## src/rtl/overload_detector.sv

```systemverilog
// Windowed overload detector on the VGA output, feeding the AGC a registered decision.
// Optional macro OVLD_HYSTERESIS_EN: overload releases only after two consecutive clean windows.
module overload_detector #(
  parameter int WINDOW_LEN  = 16,
  parameter int THRESHOLD   = 7,
  parameter int HIT_COUNT   = 2,
  parameter int HOLDOFF_LEN = 8
) (
  input  logic       clk,
  input  logic       RESET,
  input  logic       sample_valid,
  input  logic [3:0] amplified_signal,
  input  logic [5:0] gain_code,
  output logic       overload,
  output logic [3:0] peak_out,
  output logic       window_done,
  output logic       dbg_state_o
);

  localparam int SW = $clog2(WINDOW_LEN);
  localparam int HW = SW + 1;
  localparam logic [SW-1:0] LAST_IDX  = SW'(WINDOW_LEN - 1);
  localparam logic [HW-1:0] HIT_MAX   = HW'(WINDOW_LEN);
  localparam logic [HW-1:0] HIT_REQ   = HW'(HIT_COUNT);
  localparam logic [3:0]    THR       = 4'(THRESHOLD);
  localparam logic [7:0]    HOLD_INIT = 8'(HOLDOFF_LEN);

  typedef enum logic {HOLDOFF = 1'b0, ACCUM = 1'b1} state_t;

  state_t        state_q;
  logic [7:0]    hold_q;
  logic [SW-1:0] cnt_q;
  logic [HW-1:0] hits_q, hits_d;
  logic [3:0]    win_peak_q, win_peak_d;
  logic [5:0]    gain_q;
  logic          gain_seen_q;
  logic          overload_q, window_done_q;
  logic [3:0]    peak_out_q;
  logic [3:0]    mag;
  logic          hit, hot, gain_chg;
`ifdef OVLD_HYSTERESIS_EN
  logic          clean_q;
`endif

  // sample_valid qualifies amplified_signal for one cycle; there is no backpressure,
  // and samples arriving outside ACCUM are dropped.
  always_comb begin
    mag        = amplified_signal[3] ? (4'd0 - amplified_signal) : amplified_signal;
    hit        = (mag >= THR);
    hits_d     = (hit && (hits_q != HIT_MAX)) ? (hits_q + HW'(1)) : hits_q;
    win_peak_d = (mag > win_peak_q) ? mag : win_peak_q;
    hot        = (hits_d >= HIT_REQ);
    // The first edge after reset only primes gain_q.
    gain_chg   = gain_seen_q && (gain_code != gain_q);
  end

  always_ff @(posedge clk or posedge RESET) begin
    if (RESET) begin
      state_q       <= HOLDOFF;
      hold_q        <= HOLD_INIT;
      cnt_q         <= '0;
      hits_q        <= '0;
      win_peak_q    <= '0;
      gain_q        <= '0;
      gain_seen_q   <= 1'b0;
      overload_q    <= 1'b0;
      peak_out_q    <= '0;
      window_done_q <= 1'b0;
`ifdef OVLD_HYSTERESIS_EN
      clean_q       <= 1'b0;
`endif
    end else begin
      gain_q        <= gain_code;
      gain_seen_q   <= 1'b1;
      window_done_q <= 1'b0;
      if (gain_chg) begin
        // Gain change beats everything, including a window closing this cycle.
        state_q    <= HOLDOFF;
        hold_q     <= HOLD_INIT;
        cnt_q      <= '0;
        hits_q     <= '0;
        win_peak_q <= '0;
        overload_q <= 1'b0;
`ifdef OVLD_HYSTERESIS_EN
        clean_q    <= 1'b0;
`endif
      end else begin
        case (state_q)
          HOLDOFF: begin
            if (hold_q <= 8'd1) begin
              state_q    <= ACCUM;
              hold_q     <= '0;
              cnt_q      <= '0;
              hits_q     <= '0;
              win_peak_q <= '0;
            end else begin
              hold_q <= hold_q - 8'd1;
            end
          end
          ACCUM: begin
            if (sample_valid) begin
              if (cnt_q == LAST_IDX) begin
                window_done_q <= 1'b1;
                peak_out_q    <= win_peak_d;
                cnt_q         <= '0;
                hits_q        <= '0;
                win_peak_q    <= '0;
`ifdef OVLD_HYSTERESIS_EN
                if (hot) begin
                  overload_q <= 1'b1;
                  clean_q    <= 1'b0;
                end else begin
                  if (clean_q) overload_q <= 1'b0;
                  clean_q <= 1'b1;
                end
`else
                overload_q <= hot;
`endif
              end else begin
                cnt_q      <= cnt_q + SW'(1);
                hits_q     <= hits_d;
                win_peak_q <= win_peak_d;
              end
            end
          end
          default: state_q <= HOLDOFF;
        endcase
      end
    end
  end

  assign overload    = overload_q;
  assign peak_out    = peak_out_q;
  assign window_done = window_done_q;
  assign dbg_state_o = (state_q == ACCUM);

endmodule

```

## config.mk

```make
export PLATFORM = ihp-sg13g2
export DESIGN_NAME = overload_detector
export DESIGN_NICKNAME = d
export VERILOG_FILES = /design/src/rtl/overload_detector.sv
export SDC_FILE = /design/constraint.sdc
export NUM_CORES = 1
export LEC_CHECK = 0
export ABC_CLOCK_PERIOD_IN_PS = 3550
export BUFFER_PORTS_ARGS = -buffer_cell sg13g2_buf_2
export CAP_MARGIN = 20
export CORE_MARGIN = 20
export CORE_UTILIZATION = 45
export CTS_BUF_LIST = sg13g2_buf_2
export CTS_CLUSTER_SIZE = 7
export DETAILED_ROUTE_END_ITERATION = 8
export PLACE_DENSITY = 0.66
export REMOVE_ABC_BUFFERS = 1
export SETUP_SLACK_MARGIN = 0.4
export SLEW_MARGIN = 25
export SYNTH_ARGS = -nofsm -noshare
export SYNTH_HDL_FRONTEND = slang
export SYNTH_SLANG_ARGS = --single-unit
```

## constraint.sdc

```tcl
create_clock -name clk -period 3.55 [get_ports clk]
set_clock_uncertainty 0.05 [all_clocks]
set_input_delay 0.71 -clock clk [delete_from_list [all_inputs] [get_ports clk]]
set_output_delay 0.71 -clock clk [all_outputs]
set_load 0.1 [all_outputs]
```

== Word-level counts from Yosys, hierarchy flattened ==
Index checks and enable logic that the tools add are counted.
W data, S select, Z words.
Operators by class
  add/subtract/negate cells: 4
  magnitude comparators: 4
  eq/ne operators: 6
  muxes and demuxes: 31
  bitwise gates (word level): 2
  reduce and logical (&&, ||, !) cells: 8
Operator list (number)
  $mux W4: 9
  $mux W5: 5
  $mux W8: 3
  $pmux W4 S2: 2
  $mux W1: 11
  $pmux W5 S2: 1
  $le A8 B1 Y1 const B: 1
  $sub A8 B1 Y8 const B: 1
  $ne A6 B6 Y1: 1
  $reduce_bool A2 Y1: 3
  $add A5 B1 Y5 const B: 1
  $ge A5 B2 Y1 const B: 1
  $ne A5 B5 Y1 const B: 1
  $add A4 B1 Y4 const B: 1
  $eq A4 B4 Y1 const B: 1
  $ge A4 B3 Y1 const B: 1
  $gt A4 B4 Y1: 1
  $reduce_and A4 Y1: 1
  $sub A1 B4 Y4 const A: 1
  $ne A3 B2 Y1 const B: 1
  $ne A3 B3 Y1 const B: 1
  $reduce_and A3 Y1: 1
  $logic_and A1 B1 Y1: 2
  $ne A2 B1 Y1 const B: 1
  2 further kinds: 3
Storage, ports and cells
  bits in registers: 35
  input bits: 13
  logic and storage cells: 65

== Logic depth before layout (Yosys ltp) ==
  depth after elaboration: 10
  depth in mapped cells: 8

== Least setup slack after synthesis ==
No wires, ideal clock.
  path kind: input-to-reg
  start point: input amplified_signal[1]
  end point: register peak_out_q[1], in the netlist peak_out[1]
  data arrival time: 1.647 ns
  required time: 3.374 ns
  path slack: 1.727 ns
  stages on the path: 7
  buffers on the path: 1
  cell sequence: buf_16 > nand2b_2 > a21oi_2 > a221oi_1 > a221oi_1 > mux2_1 > mux2_1
On the way
  longest elaborated chain between the ends: 4
Ends and longest elaborated chain
  start: declaration: RTL line 12  | input logic [3:0] amplified_signal,
  $sub A1 B4 Y4: RTL line 48  | mag = amplified_signal[3] ? (4'd0 - amplified_signal) : amplified_signal;
  $mux W4 *: RTL line 48
  $gt A4 B4 Y1: RTL line 51  | win_peak_d = (mag > win_peak_q) ? mag : win_peak_q;
  $mux W4 *: RTL line 51
  end signal: assignment: RTL line 104  | peak_out_q <= win_peak_d;
  end: declaration: RTL line 38  | logic [3:0] peak_out_q;
Every way passes the cells marked *; elsewhere a longest branch is shown, timed or not.
A chain may end at the register's enable or synchronous reset.

== Final worst setup path ==
Ends and elaborated chain as after synthesis.

==> flow_summary.toml <==
[synthesis]
yosys.area.top_type_share_pct = 48.6
seq_area_frac_synth_pct = 48.6
ys_warn_count = 1
synth-simple-area-share_pct = 22.3
yosysMostFrequentCell = "dfrbpq_1"
syn_inst = 214
synthTopCellsByCount = "dfrbpq_1 (35), o21ai_1 (22), nor2_1 (17)"
ys_types = 35
synth_xor_area_share_pct = 3.70
synth_ff_type = "dfrbpq_1"
synth_compound_area_share_pct = 16.5
synthTopCellsByArea = "dfrbpq_1 (49%), o21ai_1 (5.7%), a21oi_1 (3.9%), nor2_1 (3.5%), nand2_1 (3.1%)"
synth_comb_area_leader = "simple AND/OR/NAND/NOR gates"
ys_seq_elements = 35
syn_area_um2 = 3530
synth_area_per_cell_um2 = 16.5
muxShareOfSynthArea_pct = 2.06
synth_top_cell_by_area = "dfrbpq_1"

[critical_path]
path_max_fanout = 8
end_kind = "flip-flop"
startpoint_type = "input pin"
cp_slowest_cell = "a221oi_1"
arrival_ns = 1.95
crit_type = "in2reg"
cpPeakStageDelay_ns = 0.38
crit_path_cell_trace = "buf_2, buf_1, nand2b_2, a21oi_2, a221oi_1, a221oi_1, mux2_1, mux2_1"
required_ns = 3.64

[power]
ir_drop_v = 0.00514
p_leak_nw = 237
power.density_nw_per_um2 = 261

[route]
wl_per_cell_um = 23.4
drt-pass1-iter-count = 4
drt_iter0_drc = 123
drc = 0
ant_nets = 0
avgViaCountPerCell = 6.44
vias = 1611
wirelength_um = 5850

[global_routing]
grt.overflow.total = 0
grt_max_degree = 9
grt_use_metal4_pct = 0
antenna_found_initial = 0
grt.metal2_usage_pct = 12.9
gr-usage-all-layers_pct = 5.17
use_metal3_pct = 8.36
grt_pass1_wl_um = 9270
grt_pass1_vias = 1578
grt.busiest_layer = "Metal2"

[status]
outcome = "finished clean"

[die]
die_w_um = 129
taps = 0
coreArea_um2 = 7340
die_area_um2 = 16500
start_util_pct = 48.1
pin_count = 20
fp-row-count = 22
die_h_um = 129

[cts]
worstSkewPairLatency_ns = 0.25
cts_htree_levels = 3
clock_path_buffers = 2
cts_hold_buf = 0
cts_root_buffer = "buf_2"
postCtsSetupBuffers = 0
cts_tree = "done"
cts_buffers = 9
postCtsResizedCells = 0
cts_num_sinks = 35
clk_pin_slew_ns = 0.06

[placement]
io_buffers = 19
gp_congestion = 0.463
hpwlAfterDp_um = 4380
postPlaceCellArea_um2 = 3630

[cells_and_area]
syn_to_final_growth_pct = 5.86
fin_nets = 260
diodes = 0
drive_gt1_share_pct = 13.6
final_area_um2 = 3740

[timing]
tns_ns = 0
fin_crit_sh_pct = 52.5
max_freq_mhz = 536
slew_violations = 0
tightestPinTransition_ns = 0.402
period_needed_ns = 1.86
hold_viol = 0
rsz0062_at_grt = "no"
drv_fanout = 0
setup_violations = 0
max_slew_margin_pct = 83.9

[run]
cap_violations = 0

[hold_path]
min_path_type = "reg2reg"
registers in the layout (all words and copies together), names as in the netlist:
signal / count
cnt_q: 4
win_peak_q: 4
peak_out: 4
hold_q: 8
overload: 1
window_done: 1
dbg_state_o: 1
hits_q: 5
gain_seen_q: 1
gain_q: 6
worst paths after layout:
path,startpoint,end,slack [ns],cells past startpoint
max,amplified_signal[1],peak_out[1],1.69,8
min,hold_q[7],hold_q[7],0.24,2
max reg2reg,gain_q[4],cnt_q[2],2.11,6
min reg2reg,hold_q[7],hold_q[7],0.24,2
max in group asynchronous,RESET,hits_q[3],2.27,4
min in group asynchronous,RESET,gain_q[4],0.66,2
cell families after synthesis:
group,after synthesis
AO/OA/AOI/OAI,57
XOR/XNOR,9
buffers and inverters,23
flip-flops,35
multiplexers,4
other,1
AND/OR/NAND/NOR,85
cell usage in the layout, fill, tap and decap left out, drive strengths merged:
cell type,count
mux2,4
buf,39
nor3,5
nor2b,4
or4,1
nand4,1
dfrbpq,35
tiehi,1
a21o,8
o21ai,22
nand2,16
nand3,5
nor4,6
and2,10
and4,2
a21oi,16
a22oi,8
nor2,17
inv,20
a221oi,3
nand2b,10
and3,2
xnor2,4
or2,3
xor2,5
or3,3
power breakdown:
part           switching, mW  internal (mW)  total (mW)
Sequential            0.0261          0.588       0.614
Combinational          0.130         0.0828       0.213
Clock                 0.0947         0.0541       0.149
Total                  0.251          0.724       0.976
layout make-up:
| cell class | instances | area, um2 |
|---|---|---|
| clock inverters | 5 | 27.2 |
| fillers | 443 | 3610 |
| flip-flops and latches | 35 | 1710 |
| multi-input cells | 155 | 1570 |
| repair buffers | 30 | 252 |
| inverters | 15 | 81.6 |
| tie cells | 1 | 7.26 |
| clock buffers | 9 | 81.6 |
through the flow:
stage | total power [mW] | hold slack [ns] | worst slack (ns) | util, % | instances
global placement | 0.828 | 0.221 | 1.49 | 49.4 | 236
floorplan | 0.776 | 0.204 | 1.73 | - | 206
finish | 0.976 | 0.238 | 1.69 | 50.9 | 250
global route | 1.02 | 0.250 | 1.63 | 50.9 | 250
detailed placement | 0.834 | 0.221 | 1.43 | 49.4 | 236
CTS | 0.977 | 0.238 | 1.71 | 50.9 | 250
critical path: cells and delay by family:
kind	cells	cell delay (ns)
multiplexers	2	0.35
AND/OR/NAND/NOR	1	0.16
AO/OA/AOI/OAI	3	0.54
buffers and inverters	2	0.19
layer usage:
metal	vias up	wire (um)
Metal3	26	2680
Metal4	0	127
Metal1	833	-
Metal2	752	3040
Metal5	-	0
(Power assumes the default switching activity.)
